===== src/rtl/dom_rnd_supplier.sv =====
`default_nettype none
// ============================================================================
// Module   : dom_rnd_supplier
// Brief    : Bank of 32-bit Galois LFSRs producing the fresh Z vector for the
//            DOM shared multipliers. Optional reseed request: RND_RESEED_REQ_EN.
// Revision : 1.0
// ============================================================================
module dom_rnd_supplier #(
    parameter  int SHARES        = 4,
    parameter  int WARMUP_CYCLES = 64,
    parameter  int RESEED_PERIOD = 1024,
    localparam int ZW            = 2 * SHARES * (SHARES - 1)
) (
    input  logic          ClkxCI,
    input  logic          RstxBI,
    input  logic [31:0]   _SeedxDI,
    input  logic          SeedValidxSI,
    output logic          SeedReadyxSO,
    output logic [ZW-1:0] _ZxDO,
    output logic          ZValidxSO,
    input  logic          ZReadyxSI,
    output logic          ReseedReqxSO
);

    localparam int NL  = (ZW + 31) / 32;
    localparam int IW  = (NL > 1) ? $clog2(NL) : 1;
    localparam int WCW = (WARMUP_CYCLES > 1) ? $clog2(WARMUP_CYCLES) : 1;
    localparam logic [IW-1:0]  IDX_LAST  = IW'(NL - 1);
    localparam logic [WCW-1:0] WARM_LAST = (WARMUP_CYCLES > 0) ? WCW'(WARMUP_CYCLES - 1) : '0;
    localparam logic [31:0]    POLY      = 32'h80200003;

    typedef enum logic [1:0] {
        IDLE   = 2'd0,
        LOAD   = 2'd1,
        WARMUP = 2'd2,
        RUN    = 2'd3
    } state_t;

    state_t           state;
    state_t           after_load;
    logic [NL*32-1:0] lanes;
    logic [NL*32-1:0] lanes_step;
    logic [IW-1:0]    widx;
    logic [WCW-1:0]   wcnt;
    logic             z_valid;
    logic [31:0]      seed_word;
    logic             seed_hs;

    // An all-zero seed would lock a lane at zero forever.
    assign seed_word  = (_SeedxDI == 32'h0) ? 32'h1 : _SeedxDI;
    assign seed_hs    = SeedValidxSI;
    assign after_load = (WARMUP_CYCLES == 0) ? RUN : WARMUP;

    generate
        for (genvar i = 0; i < NL; i++) begin : g_lane
            assign lanes_step[32*i +: 32] = {1'b0, lanes[32*i+31 : 32*i+1]}
                                          ^ (lanes[32*i] ? POLY : 32'h0);
        end
    endgenerate

    always_ff @(posedge ClkxCI or negedge RstxBI) begin
        if (!RstxBI) begin
            state   <= IDLE;
            lanes   <= '0;
            widx    <= '0;
            wcnt    <= '0;
            z_valid <= 1'b0;
        end else begin
            case (state)
                IDLE, LOAD: begin
                    if (seed_hs) begin
                        for (int i = 0; i < NL; i++) begin
                            if (widx == IW'(i)) lanes[32*i +: 32] <= seed_word;
                        end
                        if (widx == IDX_LAST) begin
                            widx    <= '0;
                            wcnt    <= '0;
                            state   <= after_load;
                            z_valid <= (after_load == RUN);
                        end else begin
                            widx  <= widx + IW'(1);
                            state <= LOAD;
                        end
                    end
                end
                WARMUP, RUN: begin
                    if (seed_hs) begin
                        // A seed word mid-stream restarts loading at lane 0.
                        lanes[31:0] <= seed_word;
                        wcnt        <= '0;
                        if (NL == 1) begin
                            widx    <= '0;
                            state   <= after_load;
                            z_valid <= (after_load == RUN);
                        end else begin
                            widx    <= IW'(1);
                            state   <= LOAD;
                            z_valid <= 1'b0;
                        end
                    end else if (state == WARMUP) begin
                        lanes <= lanes_step;
                        if (wcnt == WARM_LAST) begin
                            wcnt    <= '0;
                            state   <= RUN;
                            z_valid <= 1'b1;
                        end else begin
                            wcnt <= wcnt + WCW'(1);
                        end
                    end else if (ZReadyxSI) begin
                        lanes <= lanes_step;
                    end
                end
                default: begin
                    state   <= IDLE;
                    z_valid <= 1'b0;
                end
            endcase
        end
    end

    assign SeedReadyxSO = 1'b1;
    assign ZValidxSO    = z_valid;
    assign _ZxDO        = z_valid ? lanes[ZW-1:0] : '0;

`ifdef RND_RESEED_REQ_EN
    localparam logic [31:0] RP = RESEED_PERIOD;

    logic [15:0] rs_cnt;
    logic        rs_req;
    logic        z_hs;

    assign z_hs = z_valid & ZReadyxSI & ~seed_hs;

    always_ff @(posedge ClkxCI or negedge RstxBI) begin
        if (!RstxBI) begin
            rs_cnt <= '0;
            rs_req <= 1'b0;
        end else if (seed_hs) begin
            rs_cnt <= '0;
            rs_req <= 1'b0;
        end else if (z_hs) begin
            if (rs_cnt != 16'hFFFF) rs_cnt <= rs_cnt + 16'd1;
            if (({16'h0, rs_cnt} + 32'd1) >= RP) rs_req <= 1'b1;
        end
    end

    assign ReseedReqxSO = rs_req;
`else
    assign ReseedReqxSO = 1'b0;
`endif

endmodule
`default_nettype wire


===== config.mk =====
export PLATFORM = ihp-sg13g2
export DESIGN_NAME = dom_rnd_supplier
export DESIGN_NICKNAME = d
export VERILOG_FILES = /design/src/rtl/dom_rnd_supplier.sv
export SDC_FILE = /design/constraint.sdc
export NUM_CORES = 1
export LEC_CHECK = 0
export BUFFER_PORTS_ARGS = -buffer_cell sg13g2_buf_2
export CAP_MARGIN = 20
export CORE_MARGIN = 24
export CORE_UTILIZATION = 49
export CTS_CLUSTER_SIZE = 8
export DETAILED_ROUTE_END_ITERATION = 16
export PLACE_DENSITY_LB_ADDON = 0.05
export SLEW_MARGIN = 40
export SYNTH_ARGS = -nofsm -noshare
export SYNTH_HDL_FRONTEND = slang
export SYNTH_SLANG_ARGS = --single-unit

===== constraint.sdc =====
create_clock -name ClkxCI -period 1.05 [get_ports ClkxCI]
set_clock_uncertainty 0.1 [all_clocks]
set_input_delay 0.0525 -clock ClkxCI [delete_from_list [all_inputs] [get_ports ClkxCI]]
set_output_delay 0.0525 -clock ClkxCI [all_outputs]
set_load 0.02 [all_outputs]

---- Word level (Yosys, flattened, before mapping) ----
Cells that the tools add are included.
word-level totals
  register bits ........................... 42
  logic and storage cells ................. 58
  output and inout port bits .............. 27
  bits of input ports ..................... 36
cells by class
  bitwise gates (word level) .............. 1
  eq/ne operators ......................... 10
  muxes and demuxes ....................... 31
  reduce and logical (&&, ||, !) cells .... 9
  $add $sub $neg .......................... 2
operator list
  cell                                                  number
  two-way mux 32 bit                                    7
  case mux 32 bit (2 select lines)                      1
  zero test 32 bit                                      1
  bitwise XOR 31 x 32 -> 32 bit                         1
  two-way mux 6 bit                                     5
  two-way mux 24 bit                                    1
  case mux 6 bit (2 select lines)                       1
  two-way mux 2 bit                                     5
  AND reduction 3 bit                                   3
  two-way mux 1 bit                                     8
  adder 6 x 1 -> 6 bit (second input constant)          1
  equality test 6 bit (second input constant)           1
  != test 2 bit (second input constant)                 3
  != test 3 bit (second input constant)                 2
  equality test 2 bit (second input constant)           2
  != test 4 bit (second input constant)                 1
  case mux 1 bit (2 select lines)                       2
  case mux 2 bit (2 select lines)                       1
  AND reduction 4 bit                                   1
  OR reduction 2 bit                                    2
  equality test 2 x 1 -> 1 bit (second input constant)  1
  zero test 2 bit                                       1
  AND reduction 2 bit                                   1
  adder 1 bit (second input constant)                   1

---- Longest topological paths before layout ----
Gate-level depths: netlist of the first run.
  depth in word-level cells ............... 6
  depth in mapped cells ................... 7
  depth with buffers taken out ............ 4

---- Least setup slack after synthesis of the first run ----
OpenSTA, ideal clock, no wires.
  kind .................................... reg2reg
  start ................................... register, netlist name ZValidxSO
  end ..................................... register lanes[9]
  stages on the path, launching flop included .. 7
  clock period less this slack ............ 1.024 ns
  setup time .............................. 0.122 ns
  buffers on the path ..................... 3
  arrival ................................. 0.802 ns
  slack ................................... 0.026 ns
  data required time ...................... 0.828 ns
  cell sequence ........................... dfrbpq_1 -> buf_8 -> nand2b_2 -> a21oi_2 -> buf_8 -> buf_16 -> mux2_1
RTL lines
  item                           RTL line  RTL
  end signal, assigned by index  73        if (widx == IW'(i)) lanes[32*i +: 32] <= seed_word;
  end signal, assigned           89        lanes[31:0] <= seed_word;
  end signal, assigned           101       lanes <= lanes_step;
  end, declared                  41        logic [NL*32-1:0] lanes;

---- Final worst setup path of the first run ----
  start ................................... input _SeedxDI[28]
  end ..................................... register lanes[0]
between the ends
  longest elaborated chain between the ends .. 5
  elaborated cells between the ends (all ways) .. 6
  those cells by class .................... mux (5); reduce/logical (1)
RTL lines
  item                                  RTL line  RTL
  start, declared                       16        input logic [31:0] _SeedxDI,
  zero test 32 bit (*)                  50        assign seed_word = (_SeedxDI == 32'h0) ? 32'h1 : _SeedxDI;
  two-way mux 32 bit (*)                50
  two-way mux 32 bit                    73
  two-way mux 32 bit                    71        if (seed_hs) begin
  case mux 32 bit (2 select lines) (*)  69        case (state)
Mark *: on every way between the ends. The rest lies on a longest branch, timed or not. The select of a mux whose other input is x is not followed.
A chain may end at the register's enable or synchronous reset.

==> results of run 1 <==
==> worst max-delay path: stages <==
cell,delay [ps]
dlygate4sd3_1,360
buf_2,90
nor4_2,130
nand4_1,180
or2_1,150
a22oi_1,80
==> logic make-up (layout without fill, tap and decap cells) <==
kind of cell | Yosys count | in the layout | synth area share [%]
other | 2 | 2 | 0.351
buffers and inverters | 20 | 137 | 9.44
muxes | 16 | 16 | 7.03
xor gates and xnor gates | 9 | 9 | 3.16
and+or+nand+nor | 100 | 100 | 21.4
DFF | 40 | 40 | 47.4
AOI/OAI and AO/OA | 50 | 50 | 11.2
==> Yosys cell counts <==
master and n:
xor2_1 6, xnor2_1 3, a21oi_2 1, nand2_1 27, a22oi_1 1, nand3_1 3
buf_8 10, buf_4 1, a21oi_1 23, and2_1 24, buf_16 2, nor2b_1 21
nor4_1 7, inv_1 2, and4_1 1, nor3_1 1, or2_1 3, buf_2 1
mux2_1 16, tiehi 1, tielo 1, nand2b_2 1, o21ai_1 25, nor2b_2 2
nand4_1 4, buf_1 4, dfrbpq_1 40, nor2_1 6
==> registers in the layout (all words and copies together), names as in the netlist <==
signal     count
state          1
wcnt           6
ZValidxSO      1
lanes         32
==> routing by layer <==
metal	part of all wire [%]	global-route usage, %	vias up
Metal1	-	-	1067
Metal2	56	15.5	893
Metal3	44	10.0	19
Metal4	0.82	0.0236	0
Metal5	0	0	-
==> layout make-up <==
| type | count | share of cell area (%) |
|---|---|---|
| Tie cell | 2 | 0.256 |
| Inverter | 2 | 0.192 |
| Clock buffer | 9 | 2.30 |
| Multi-Input combinational cell | 175 | 32.5 |
| Timing Repair Buffer | 126 | 30.2 |
| Sequential cell | 40 | 34.5 |
==> stage by stage <==
stage	cell area, um^2	hold WS [ps]
after global placement	4670	132
after global routing	5680	9.67
final	5680	15.8
after detailed placement	4700	131
after floorplan	4130	49.5
after CTS	5320	12.6
==> path summary, 6_finish.rpt <==
check / start / end / cells after the start
setup / recovery: _SeedxDI[28] / lanes[0] / 6
hold / removal: _SeedxDI[3] / lanes[3] / 3
setup reg to reg: state[1] / lanes[7] / 5
hold reg to reg: lanes[30] / lanes[30] / 2
max in group asynchronous: RstxBI / lanes[6] / 3
min in group asynchronous: RstxBI / lanes[27] / 2
==> what timing repair did <==
| item | 4_1_cts | 5_1_grt |
|---|---|---|
| endpoints found under the hold margin | 28 | 0 |
| setup buffers | 1 | 2 |
| pin swaps | 0 | 8 |
| gates resized for setup | 13 | 38 |
| hold buffers | 26 | 0 |
| setup endpoints to repair | 36 | 36 |
==> where the power goes <==
part           internal, uW  switching [uW]
logic                   238             146
clock network           314             334
registers              2190            70.3
==> impl_metrics.ini, run 1 <==
[layout]
multi_input_area_um2 = 1850
fin_nets = 392
diodes = 0
synthToLayoutAreaGrowth_pct = 37.5
fill_cells = 372
final_cells = 354
final_cell_mix = buf_2, dfrbpq_1, nand2_1
fin_util_pct = 71.3
mostFrequentLayoutCell = buf_2
seqCellArea_um2 = 1960
drive_above_1_share_pct = 31.1

[critical_path]
reg2reg_setup_slack_ps = 50
cp_max_fo = 2
worstPathRequired_ps = 1050
setup.worst_path.start_class = input pin
cp-end-kind = register
worstSetupPathType = in2reg
cp_data_arrival_time_ps = 1040

[yosys]
ys_ff_latch = 40
synthTopCellsByArea = dfrbpq_1, mux2_1, buf_8, o21ai_1, and2_1
synthesis.area_um2 = 4130
synth_cells = 237
synth-seq-area-share_pct = 47.4
synth_top_cell_by_area = dfrbpq_1
avgSynthCellArea_um2 = 17.4
yosys.area.top_type_share_pct = 47.4
yosys_warnings = 1
synth_cell_types = 28
synth_nets = 273

[routing]
drt_iter0_drc = 98
metal4_length_um = 71
finalWirelength_um = 8690
drc_errors = 0
viasPerCell = 5.59
vias = 1979
wl_per_cell_um = 24.6
wl_metal3_um = 3780
antenna_left = 0
first_pass_iters = 4
wirelength_metal2_um = 4840

[placement]
dpl.hpwl_um = 6510
dp_slack_ps = -148
gp_congestion = 0.521
placed_cells = 319
place.port_buffers = 60

[timing]
drv_fanout = 0
min_period_over_period_pct = 99.2
tightest_slew_ps = 262
rsz0062_at_grt = true
fin_setup_tns_ps = 0
finalMaxSlewViolations = 0
fmax_mhz = 960
relSlewSlack_pct = 89.5
setup_slack_ps = 8.75
hold_viol_final = 0
setup-violations-final = 0
min_period_ps = 1040

[global_route]
gr-usage-all-layers_pct = 6.23
grt_pass1_vias = 2193
grt-ovfl-total = 0
grt_pass1_wl_um = 13700
grt_max_degree = 9
antenna_found_initial = 0

[power_and_ir_drop]
power.total_uw = 3290
p_per_area_nw_per_um2 = 580
power.leakage_uw = 0.195
peakVddDrop_v = 0.00381

[cts]
clk_pin_slew_worst_paths_ps = 40
cts_htree_levels = 3
cts_buffer_depth = 2
cts_tree = done
cts_buffers = 9
cts.sinks = 40
clk-insertion-delay-late_ps = 230
cts_root_buffer = buf_4

[flow_run]
max_cap_violations = 0

[floorplanning]
rows = 23
chipWidth_um = 140
io_pins = 63
die-area_um2 = 19500
n_tap_cell = 0
core_um2 = 7970
die_h_um = 140
initial_core_util_pct = 51.8

[hold_path]
holdCritPathClass = in2reg

[run_status]
outcome = completed
No activity file was read; power rests on OpenSTA's default activity.
==> run 2: changes to the inputs <==
--- a/config.mk
+++ b/config.mk
@@ -5,6 +5,7 @@
 export SDC_FILE = /design/constraint.sdc
 export NUM_CORES = 1
 export LEC_CHECK = 0
+export ABC_AREA = 1
 export BUFFER_PORTS_ARGS = -buffer_cell sg13g2_buf_2
 export CAP_MARGIN = 20
 export CORE_MARGIN = 24
==> impl_metrics.ini, run 2 <==
[layout]
fill_cells = 438
final_cell_mix = nand2_1, buf_2, inv_1
reg.largest.list = lanes (32), wcnt (6)
top_register = lanes
synthToLayoutAreaGrowth_pct = 35.9
mostFrequentLayoutCell = nand2_1
drive_above_1_share_pct = 24.7
largest_reg_flops = 32
diodes = 0
multi_input_area_um2 = 1800
fin_util_pct = 69.8
fin_nets = 492
seqCellArea_um2 = 1970

[power_and_ir_drop]
p_comb_share_pct = 18.9
p_clk_share_pct = 19.3
p_sw_uw = 818
sequentialPowerShare_pct = 61.8
p_per_area_nw_per_um2 = 646
power.leakage_uw = 0.207
p_int_uw = 3050
switching_share_pct = 21.2
peakVddDrop_v = 0.00571

[floorplanning]
io_pins = 63
die_h_um = 143
n_tap_cell = 0
initial_core_util_pct = 51.3
die-area_um2 = 20400
core_um2 = 8580
rows = 24
chipWidth_um = 143

[critical_path]
cp-end-kind = register
setup.worst_path.start_class = register
crit_path_max_incr_delay_ps = 230
cp-startpoint = ZValidxSO
cp_top_family = buffers and inverters
cp_data_arrival_time_ps = 1020
cp_cell_sequence = inv_8 -> nand2_2 -> nand2_2 -> nor2b_2 -> buf_8 -> buf_8 -> buf_4 -> nand2_1 -> o21ai_1
crit_buf_inv = 4
worstSetupPathType = reg2reg
worst_path_max_delay_cell = dfrbpq_2
regToRegStartpoint = ZValidxSO
worstPathRequired_ps = 1040
cp_max_fo = 6

[cts]
cts_buffers = 9
clk_pin_slew_worst_paths_ps = 40
cts_tree = done
cts_root_buffer = buf_4
clk-insertion-delay-late_ps = 220
cts_buffer_depth = 2
cts.sinks = 40
cts_htree_levels = 3

[routing]
viasPerCell = 5.06
vias = 2332
wl_metal3_um = 3960
wirelength_metal2_um = 5250
finalWirelength_um = 9470
top_layer = Metal4
wl_per_cell_um = 20.5
antenna_left = 0
drt_iter0_drc = 102
first_pass_iters = 4
metal4_length_um = 267
drc_errors = 0

[yosys]
muxShareOfSynthArea_pct = 0
synth_commonest_cells = nand2_1, inv_1, o21ai_1, dfrbpq_1, nor2_1
synth_nets = 370
yosys.area.top_type_share_pct = 44.5
synthesis.area_um2 = 4400
synth_comb_area_leader = simple AND/OR/NAND/NOR gates
yosys.area_share.simple_pct = 23.8
synth-seq-area-share_pct = 44.5
synth_cell_types = 27
synth_ff_type = dfrbpq_1
avgSynthCellArea_um2 = 13.2
synth_cells = 334
synth_top_cell_by_area = dfrbpq_1
synth_most_common_cell = nand2_1
synthTopCellsByArea = dfrbpq_1, nand2_1, o21ai_1, inv_1, nor2_1
ys_ff_latch = 40
synth-compound-area-share_pct = 15.5
yosys_warnings = 1
synth_xor_area_share_pct = 0.989

[global_route]
grt_pass1_wl_um = 14600
antenna_found_initial = 0
grt-ovfl-total = 0
gr-usage-all-layers_pct = 6.43
grt_max_degree = 9
grt_pass1_vias = 2380

[timing]
setup-violations-final = 0
relSlewSlack_pct = 90.6
drv_fanout = 0
fin_setup_tns_ps = 0
fmax_mhz = 976
hold_viol_final = 0
tightest_slew_ps = 236
min_period_over_period_pct = 97.6
finalMaxSlewViolations = 0
min_period_ps = 1020

[placement]
gp_congestion = 0.498
dpl.hpwl_um = 7100
place.port_buffers = 60

[run_status]
outcome = completed

[hold_path]
min-delay-start = _SeedxDI[2]
holdCritPathClass = in2reg

[flow_run]
max_cap_violations = 0
==> run 2: cell count changes after synthesis, moves of 7 or more <==
cell,before,now
nand2_1,27,81
nor4_1,7,0
nand2b_1,0,10
o21ai_1,25,48
and2_1,24,1
nor2b_1,21,0
inv_1,2,58
nor2_1,6,32
mux2_1,16,0
==> run 2: layer usage <==
layer	global-route usage, %	up-vias
Metal1	-	1300
Metal2	16.8	990
Metal3	9.65	42
Metal4	0.0920	0
Metal5	0	-
==> run 2: final timing paths <==
path	to	slack, ps	cells past startpoint
max	lanes[2]	30	9
min	lanes[2]	10	5
max reg2reg	lanes[2]	30	9
min reg2reg	lanes[24]	190	2
max in group asynchronous	lanes[5]	610	2
min in group asynchronous	lanes[25]	100	2
==> run 2: worst min-delay path: stages <==
cell	delay [ps]
buf_2	60
inv_1	50
nor2_1	40
a21oi_1	40
o21ai_1	60
==> run 2: what timing repair did <==
| action | in CTS | in global routing |
|---|---|---|
| resized for setup | 8 | 39 |
| pin swaps | 0 | 4 |
| endpoints found under the setup margin | 31 | 55 |
| setup buffers | 0 | 7 |
| hold buffers | 27 | 0 |
| endpoints found under the hold margin | 27 | 0 |
==> run 2: cell families after synthesis <==
logic type,count (synthesis)
simple gates,136
buf+inv,79
compound gates,74
flops,40
xor+xnor,3
other cells,2
==> run 2: final cells by class <==
class                      count  area share (%)
sequential                    40            32.8
inverter                      60            5.85
tie                            2           0.243
timing repair buffer         130            28.0
clock buffer                  16            3.03
multi-input combinational    213            30.0
==> run 2: per-stage QoR <==
| step | setup WS [ps] | cells | power, uW | hold slack, ps | instance area [um^2] |
|---|---|---|---|---|---|
| 6_report | 25.3 | 461 | 3870 | 10.2 | 5980 |
| 5_1_grt | -14.2 | 461 | 4060 | 25.1 | 5980 |
| 4_1_cts | 0.849 | 454 | 3810 | 6.24 | 5660 |
| 3_5_place_dp | -21.0 | 411 | 3000 | 179 | 5010 |
| 3_3_place_gp | 3.19 | 411 | 2990 | 175 | 5010 |
| 2_1_floorplan | 25.3 | 334 | 2770 | 49.5 | 4410 |
==> run 2: power by group through the flow <==
stage / combinational, uW / sequential, uW / clock (uW)
2_1_floorplan: 389 / 2380 / 0
3_3_place_gp: 581 / 2410 / 0
3_5_place_dp: 590 / 2410 / 0
4_1_cts: 664 / 2380 / 765
5_1_grt: 813 / 2410 / 836
6_report: 731 / 2390 / 747
